File: config.mk
export PLATFORM = asap7
export DESIGN_NAME = ber_accum
export DESIGN_NICKNAME = d
export VERILOG_FILES = /design/src/rtl/ber_accum.sv
export SDC_FILE = /design/constraint.sdc
export NUM_CORES = 1
export LEC_CHECK = 0
export BUFFER_PORTS_ARGS = -buffer_cell BUFx4_ASAP7_75t_R
export CELL_PAD_IN_SITES_DETAIL_PLACEMENT = 1
export CELL_PAD_IN_SITES_GLOBAL_PLACEMENT = 1
export CORE_UTILIZATION = 47
export CORNER = TC
export DETAILED_ROUTE_END_ITERATION = 12
export PLACE_DENSITY_LB_ADDON = 0.1
export RECOVER_POWER = 50
export SYNTH_ARGS = -nofsm -noshare
export SYNTH_HDL_FRONTEND = slang
export SYNTH_SLANG_ARGS = --single-unit
File: constraint.sdc
# times in ps, capacitances in fF
create_clock -name clk -period 915 [get_ports clk]
set_input_delay 183 -clock clk [delete_from_list [all_inputs] [get_ports clk]]
set_output_delay 183 -clock clk [all_outputs]
set_load 2 [all_outputs]
File: src/rtl/ber_accum.sv
// Bit-error-rate accumulator: compares tx/rx word pairs over a measurement window.
// Define BER_ACCUM_SATURATE_EN for saturating accumulators; the default build wraps.
module ber_accum #(
  parameter int WIDTH = 13,
  parameter int CNT_W = 32,
  parameter int WIN_W = 32,
  localparam int EW = $clog2(WIDTH + 1)
) (
  input  logic             clk,
  input  logic             rst_n,
  input  logic             start,
  input  logic             stop,
  input  logic             clear,
  input  logic [WIN_W-1:0] window_len,
  input  logic             in_valid,
  input  logic [WIDTH-1:0] tx_word,
  input  logic [WIDTH-1:0] rx_word,
  output logic             in_ready,
  output logic [WIDTH-1:0] error_vec,
  output logic [EW-1:0]    word_err,
  output logic [CNT_W-1:0] total_err,
  output logic [CNT_W-1:0] total_bits,
  output logic             busy,
  output logic             done,
  output logic             overflow
);

  typedef enum logic [1:0] {IDLE, RUN, DRAIN, DONE} state_t;

  state_t           state;
  state_t           state_nxt;
  logic             drain_cnt;
  logic [WIN_W-1:0] win;
  logic [WIN_W-1:0] word_cnt;
  logic [WIN_W-1:0] cnt_inc;
  logic             accept;
  logic             go;
  logic             v1;
  logic [EW-1:0]    pc;
  logic [CNT_W:0]   err_sum;
  logic [CNT_W:0]   bit_sum;

  function automatic logic [EW-1:0] popcount(input logic [WIDTH-1:0] v);
    logic [EW-1:0] n;
    n = '0;
    for (int i = 0; i < WIDTH; i++) n = n + EW'(v[i]);
    return n;
  endfunction

  assign accept  = in_valid && in_ready;
  assign cnt_inc = (word_cnt == '1) ? word_cnt : word_cnt + WIN_W'(1);
  assign go      = (state_nxt == RUN) && (state != RUN);
  assign pc      = popcount(error_vec);
  assign err_sum = {1'b0, total_err} + (CNT_W + 1)'(pc);
  assign bit_sum = {1'b0, total_bits} + (CNT_W + 1)'(WIDTH);

  // Stop beats start, clear beats everything; a window of zero never ends by count.
  always_comb begin
    state_nxt = state;
    unique case (state)
      IDLE:  if (start && !stop) state_nxt = RUN;
      RUN:   if (stop || (accept && win != '0 && cnt_inc == win)) state_nxt = DRAIN;
      DRAIN: if (drain_cnt) state_nxt = DONE;
      DONE:  if (start && !stop) state_nxt = RUN;
      default: state_nxt = IDLE;
    endcase
    if (clear) state_nxt = IDLE;
  end

  always_ff @(posedge clk or negedge rst_n) begin
    if (!rst_n) begin
      state     <= IDLE;
      in_ready  <= 1'b0;
      busy      <= 1'b0;
      done      <= 1'b0;
      drain_cnt <= 1'b0;
      win       <= '0;
      word_cnt  <= '0;
    end else begin
      state     <= state_nxt;
      in_ready  <= (state_nxt == RUN);
      busy      <= (state_nxt == RUN) || (state_nxt == DRAIN);
      done      <= (state_nxt == DONE);
      drain_cnt <= (state_nxt == DRAIN) && (state == DRAIN);
      if (clear) begin
        win      <= '0;
        word_cnt <= '0;
      end else if (go) begin
        win      <= window_len;
        word_cnt <= '0;
      end else if (accept) begin
        word_cnt <= cnt_inc;
      end
    end
  end

  // Two-stage datapath: XOR capture, then popcount and accumulate.
  always_ff @(posedge clk or negedge rst_n) begin
    if (!rst_n) begin
      v1         <= 1'b0;
      error_vec  <= '0;
      word_err   <= '0;
      total_err  <= '0;
      total_bits <= '0;
      overflow   <= 1'b0;
    end else if (clear) begin
      v1         <= 1'b0;
      error_vec  <= '0;
      word_err   <= '0;
      total_err  <= '0;
      total_bits <= '0;
      overflow   <= 1'b0;
    end else begin
      v1 <= accept;
      if (accept) error_vec <= tx_word ^ rx_word;
      if (go) begin
        total_err  <= '0;
        total_bits <= '0;
        overflow   <= 1'b0;
      end else if (v1) begin
        word_err <= pc;
`ifdef BER_ACCUM_SATURATE_EN
        total_err  <= err_sum[CNT_W] ? '1 : err_sum[CNT_W-1:0];
        total_bits <= bit_sum[CNT_W] ? '1 : bit_sum[CNT_W-1:0];
`else
        total_err  <= err_sum[CNT_W-1:0];
        total_bits <= bit_sum[CNT_W-1:0];
`endif
        if (err_sum[CNT_W] || bit_sum[CNT_W]) overflow <= 1'b1;
      end
    end
  end

endmodule

==> flow_metrics.env, run 1 <==
export IMPL_status="complete, but fails checks"
export IMPL_failed_checks="max-capacitance violations, max-slew violations"
export IMPL_grt_max_degree=103
export IMPL_ys_seq_elements=153
export IMPL_final_max_slew_viol_count=139
export IMPL_p_clk_share_pct=47.2
export IMPL_dp_cells=1338
export IMPL_critPathMaxStageDelay_ps=86
export IMPL_tightestPinTransition_ps=475.1
export IMPL_crit_chain="INVx1 -> FAx1 -> FAx1 -> INVx1 -> FAx1 -> FAx1 -> INVx1 -> FAx1 -> FAx1 -> INVx1 -> FAx1 -> INVx1 -> MAJx2 -> MAJx2 -> OR4x1 -> OR5x1 -> NAND2x1 -> AND3x1"
export IMPL_min_to="word_cnt[10]"
export IMPL_drtIter0Drc=252
export IMPL_crit_top_cell="FAx1"
export IMPL_vdd_drop_max_mv=1.077
export IMPL_rsz0062_at_grt="false"
export IMPL_relSlewSlack_pct=-48.46
export IMPL_cts_buffer_depth=2
export IMPL_grt_ovfl_total=0
export IMPL_cts_repair_resized=0
export IMPL_p_per_area_nw_per_um2=2373
export IMPL_synthCells=959
export IMPL_coreArea_um2=284.7
export IMPL_postCtsHoldBufs=0
export IMPL_grt_pass1_wl_um=4970
export IMPL_chipHeight_um=19.05
export IMPL_p_int_uw=251.8
export IMPL_via_per_inst=7.454
export IMPL_holdCritPathClass="flip-flop to flip-flop"
export IMPL_start_util_pct=48.01
export IMPL_synth_xor_area_share_pct=7.743
export IMPL_synth_compound_area_share_pct=17.34
export IMPL_port_buffers=148
export IMPL_synth_area_um2=136.7
export IMPL_fin_util_pct=57.72
export IMPL_cp_arrival_ps=910
export IMPL_final_cells=1370
export IMPL_wirelength_um=3152
export IMPL_fin_nets=1307
export IMPL_synth_fa_ha_area_share_pct=1.877
export IMPL_swShare_pct=35.41
export IMPL_synth_largest_area_cell="DFFASRHQNx1"
export IMPL_grt_usage_pct=10.54
export IMPL_cts_tree="built"
export IMPL_p_leak_nw=133.9
export IMPL_avgSynthCellArea_um2=0.1425
export IMPL_reg2reg_depth=18
export IMPL_layout_common_cells="153 x DFFASRHQNx1, 153 x TIEHIx1, 147 x BUFx4"
export IMPL_clk_latency_ps=88
export IMPL_h_tree_depth=4
export IMPL_detail_route_antenna_nets=0
export IMPL_place_congestion=0.5764
export IMPL_synthToLayoutAreaGrowth_pct=20.23
export IMPL_seqPwrFrac_pct=33.2
export IMPL_fmax_mhz=1184
export IMPL_p_switching_uw=138.1
export IMPL_io_pins=149
export IMPL_synth_top_cells_by_area="DFFASRHQNx1 42%, OA211x2 6.2%, NAND2x1 4.7%"
export IMPL_synthDominantCellAreaShare_pct=42.43
export IMPL_drive_gt1_share_pct=33.95
export IMPL_tns_ps=0
export IMPL_ff2ff_setup_slack_ps=70
export IMPL_path_max_fanout=14
export IMPL_fin_crit_ps=844.6
export IMPL_cts_root_buf="BUFx4"
export IMPL_dr_total_vias=10212
export IMPL_synth_seq_area_share_pct=42.43
export IMPL_drc_errors=0
export IMPL_wl_per_cell_um=2.301
export IMPL_die_w_um=19.05
export IMPL_setup_violations=0
export IMPL_finalCritPeriodShare_pct=92.30
export IMPL_hp_start="word_cnt[10]"
export IMPL_skew_ps=7.578
export IMPL_grt_pass1_vias=9571
export IMPL_first_pass_iters=4
export IMPL_maxCapViolations=1
export IMPL_synth_simple_gate_area_share_pct=23.81
export IMPL_cts_sinks=153
export IMPL_comb_power_share_pct=19.6
export IMPL_ys_warnings_count=1
export IMPL_end_kind="flip-flop"
export IMPL_critPathKind="flip-flop to flip-flop"
export IMPL_dieArea_um2=363.1
export IMPL_r2r_start="error_vec[0]"
export IMPL_min_path_cells=1
export IMPL_diodes=0
export IMPL_worstSetupStartpointType="flip-flop"
export IMPL_cts_buffers=17
export IMPL_required_ps=980
export IMPL_cpMaxStageDelayCell="FAx1"
export IMPL_reg2reg_to="total_err[25]"
export IMPL_synth_comb_area_leader="simple AND/OR/NAND/NOR gates"
export IMPL_synth_cell_types=39
export IMPL_cts_setup_buffers=0
export IMPL_cp_startpoint="error_vec[0]"
export IMPL_path_clk_slew_ps=19
export IMPL_finalHoldViolations=0
export IMPL_dp_hpwl_um=2270
export IMPL_placementRows=62
-- per-layer routing --
metal / wire [um] / share of wire (%) / global-route usage [%]
M2: 1236 / 39 / 25.08
M3: 1540 / 49 / 20.85
M4: 302 / 9.6 / 3.343
M5: 73 / 2.3 / 2.458
M6: 0 / 0 / 0
M7: 0 / 0 / 0
-- cell usage after synthesis --
cell / instances
AND2x2: 32
AND3x1: 45
AND3x4: 1
AND4x1: 15
AND5x1: 9
AO21x1: 36
AO221x1: 3
AO22x1: 2
AO31x2: 1
AO32x1: 5
AOI211x1: 3
AOI21x1: 10
AOI221x1: 4
AOI22x1: 2
BUFx2: 47
BUFx3: 3
BUFx6f: 1
DFFASRHQNx1: 153
FAx1: 10
INVx1: 124
MAJx2: 4
NAND2x1: 74
NAND3x1: 2
NOR2x1: 14
NOR3x1: 6
OA211x2: 73
OA21x2: 17
OA222x2: 1
OA22x2: 6
OA31x2: 3
OAI21x1: 33
OAI22x1: 3
OR2x2: 33
OR3x1: 63
OR4x1: 45
OR5x1: 9
TIEHIx1: 1
XNOR2x2: 39
XOR2x2: 27
-- per-stage QoR --
step | worst slack (ps) | area [um^2] | hold WS [ps] | total power [mW]
2_1_floorplan | 132.0 | 143.4 | 62.53 | 0.1862
3_3_place_gp | 98.41 | 158.8 | 64.65 | 0.2077
3_5_place_dp | 76.06 | 158.8 | 65.81 | 0.2084
4_1_cts | 71.47 | 164.5 | 65.36 | 0.3916
5_1_grt | 31.49 | 164.4 | 68.30 | 0.4017
6_report | 70.41 | 164.4 | 65.53 | 0.3901
-- layout make-up --
| type | instances | area [um^2] |
|---|---|---|
| Sequential cell | 153 | 58.00 |
| Timing Repair Buffer | 154 | 15.51 |
| Clock buffer | 19 | 3.776 |
| Inverter | 124 | 5.424 |
| Multi-Input combinational cell | 630 | 69.40 |
| Fill cell | 1982 | 120.4 |
| Clock inverter | 13 | 1.939 |
| Tap cell | 124 | 3.616 |
| Tie cell | 153 | 6.692 |
-- worst max-delay path by stage --
stage                     to
5_1_grt        total_err[25]
4_1_cts        total_err[25]
6_report       total_err[25]
3_3_place_gp   total_err[25]
3_5_place_dp   total_err[25]
2_1_floorplan  total_err[22]
-- power groups by stage --
stage / logic [mW] / clock network, mW / registers, mW
global route: 0.0803 / 0.192 / 0.130
floorplan: 0.0556 / 0 / 0.131
CTS: 0.0763 / 0.186 / 0.129
global placement: 0.0753 / 0 / 0.132
detailed placement: 0.0760 / 0 / 0.132
finish: 0.0763 / 0.184 / 0.130
-- registers in the layout, summed over array words and instances (netlist names) --
register / flops
done: 1
total_err: 32
word_cnt: 32
drain_cnt: 1
in_ready: 1
overflow: 1
busy: 1
total_bits: 32
win: 32
v1: 1
error_vec: 13
word_err: 4
state: 2
-- kinds of logic after synthesis --
| family | after synthesis |
|---|---|
| and+or+nand+nor | 348 |
| xor gates and xnor gates | 66 |
| AOI/OAI and AO/OA | 202 |
| buffers and inverters | 175 |
| other | 1 |
| adders and majority gates | 14 |
| DFF | 153 |
-- worst max-delay path: cells and delay by family (launching register included) --
| kind | cells | cell delay, ps |
|---|---|---|
| adders and majority gates | 9 | 473 |
| and+or+nand+nor | 4 | 178 |
| buffers and inverters | 5 | 111 |
| DFF | 1 | 56 |
Power figures use the tool's default switching activity.
==> run 2, diff against run 1 <==
ABC_AREA = 1   (was not set)
CORE_UTILIZATION = 48   (was 47)
==> flow_metrics.env, run 2 <==
export IMPL_critPathMaxStageDelay_ps=80
export IMPL_chipHeight_um=20.51
export IMPL_wl_per_cell_um=2.189
export IMPL_cts_sinks=153
export IMPL_postCtsHoldBufs=0
export IMPL_ys_warnings_count=1
export IMPL_rsz0062_at_grt="false"
export IMPL_avgSynthCellArea_um2=0.1325
export IMPL_cts_repair_resized=0
export IMPL_relSlewSlack_pct=-28.33
export IMPL_grt_usage_pct=11.01
export IMPL_drive_gt1_share_pct=23.64
export IMPL_worstSetupStartpointType="flip-flop"
export IMPL_tns_ps=0
export IMPL_fmax_mhz=1177
export IMPL_crit_family="adder cells"
export IMPL_setup_violations=0
export IMPL_cpMaxStageDelayCell="FAx1"
export IMPL_path_max_fanout=4
export IMPL_cts_buffers=17
export IMPL_placementRows=68
export IMPL_io_pins=149
export IMPL_first_pass_iters=4
export IMPL_total_power_uw=525.2
export IMPL_cp_arrival_ps=910
export IMPL_path_clk_slew_ps=17
export IMPL_grt_pass1_wl_um=5779
export IMPL_synth_top_cells_by_area="DFFASRHQNx1 35%, NAND2x1 13%, NOR2x1 7.3%"
export IMPL_diodes=0
export IMPL_crit_top_cell="FAx1"
export IMPL_dieArea_um2=420.5
export IMPL_vdd_drop_max_mv=1.203
export IMPL_fin_crit_ps=849.6
export IMPL_cts_setup_buffers=0
export IMPL_end_kind="flip-flop"
export IMPL_layout_common_cells="236 x NAND2x1, 183 x INVx1, 153 x DFFASRHQNx1, 153 x TIEHIx1, 148 x BUFx4"
export IMPL_multi_input_area_um2=94.01
export IMPL_layout_commonest_cell="NAND2x1"
export IMPL_synthDominantCellAreaShare_pct=35.28
export IMPL_finalHoldViolations=0
export IMPL_start_util_pct=48.48
export IMPL_synth_largest_area_cell="DFFASRHQNx1"
export IMPL_holdCritPathClass="flip-flop to flip-flop"
export IMPL_synth_seq_area_share_pct=35.28
export IMPL_drc_errors=0
export IMPL_port_buffers=148
export IMPL_grt_max_degree=102
export IMPL_yosysMostFrequentCell="NAND2x1"
export IMPL_async_reset_ff_share_pct=100.0
export IMPL_hp_start="word_err[2]"
export IMPL_required_ps=975
export IMPL_num_fill_cells=2525
export IMPL_coreArea_um2=339.1
export IMPL_final_max_slew_viol_count=156
export IMPL_ys_seq_elements=153
export IMPL_drtIter0Drc=182
export IMPL_clk_latency_ps=88
export IMPL_cts_root_buf="BUFx4"
export IMPL_status="complete, but fails checks"
export IMPL_dp_hpwl_um=2779
export IMPL_dr_total_vias=11374
export IMPL_failed_checks="max-slew violations"
export IMPL_cts_buffer_depth=2
export IMPL_synthToLayoutAreaGrowth_pct=16.58
export IMPL_p_leak_nw=152.8
export IMPL_synth_cell_types=42
export IMPL_die_w_um=20.51
export IMPL_critPathKind="flip-flop to flip-flop"
export IMPL_synthCells=1241
export IMPL_h_tree_depth=4
export IMPL_maxCapViolations=0
export IMPL_place_congestion=0.5857
export IMPL_via_per_inst=6.786
export IMPL_tightestPinTransition_ps=410.6
export IMPL_fin_nets=1602
export IMPL_p_per_area_nw_per_um2=2741
export IMPL_ys_flop_type="DFFASRHQNx1"
export IMPL_synth_area_um2=164.4
export IMPL_r2r_start="error_vec[0]"
export IMPL_grt_ovfl_total=0
export IMPL_crit_chain="INVx1 -> FAx1 -> FAx1 -> INVx1 -> FAx1 -> FAx1 -> INVx1 -> FAx1 -> OR2x2 -> FAx1 -> INVx1 -> MAJx2 -> NAND2x1 -> AND3x1 -> AND3x1 -> NAND2x1 -> NOR2x1 -> NAND2x1 -> NOR2x1 -> XOR2x2 -> NAND2x1 -> OAI21x1"
export IMPL_grt_pass1_vias=11102
export IMPL_wirelength_um=3669
export IMPL_detail_route_antenna_nets=0
export IMPL_crit_buf_inv=4
export IMPL_seqCellArea_um2=58.00
export IMPL_synthTopCellsByCount="236 x NAND2x1, 183 x INVx1, 153 x DFFASRHQNx1"
export IMPL_skew_ps=6.026
export IMPL_cts_tree="built"
export IMPL_finalCritPeriodShare_pct=92.85
export IMPL_cp_startpoint="error_vec[0]"
## run 2: final cells by class
type                       instances  share of cell area (%)
multi-input combinational        861                   49.06
sequential                       153                   30.26
timing repair buffer             156                   8.316
inverter                         186                   4.283
tie                              153                   3.492
clock buffer                      21                   2.085
tap                              136                   2.069
clock inverter                    10                  0.4337
## run 2: power breakdown
group | switching, mW | internal, mW | leakage, nW
sequential | 0.0162 | 0.139 | 21.9
clock | 0.0817 | 0.0941 | 6.83
combinational | 0.117 | 0.0767 | 124
total | 0.215 | 0.310 | 153
## run 2: worst paths after layout
check / to / slack, ps / depth (start not counted)
max in group asynchronous: total_bits[13] / 490 / 2
setup / recovery: total_err[12] / 65 / 22
hold reg to reg: word_err[2] / 55 / 1
hold / removal: word_err[2] / 55 / 1
setup reg to reg: total_err[12] / 65 / 22
min in group asynchronous: win[10] / 147 / 1
## run 2: stage by stage
step | instance area, um^2 | setup slack (ps) | std cells | hold WS, ps | util, %
floorplan | 171.0 | 124.8 | 1393 | 53.90 | -
global placement | 186.9 | 99.52 | 1645 | 56.18 | 55.13
detailed placement | 186.9 | 76.91 | 1645 | 55.73 | 55.13
CTS | 191.7 | 68.44 | 1676 | 55.29 | 56.55
global route | 191.6 | 24.78 | 1676 | 57.45 | 56.52
finish | 191.6 | 65.40 | 1676 | 54.94 | 56.52
## run 2: cell families after synthesis
kind of cell	Yosys count	synth area share (%)
flops	153	35.28
xor+xnor	98	9.596
simple gates	528	29.95
fa+ha+maj	11	1.322
other cells	1	0.02661
compound gates	224	16.32
buf+inv	226	7.503
## run 2: per-layer routing
layer	wire (um)	GRT usage, %	up-vias
M1	-	-	4302
M4	241	2.738	142
M7	0	0	-
M3	1911	23.17	461
M6	0	0	0
M2	1379	24.76	6469
M5	136	2.884	0
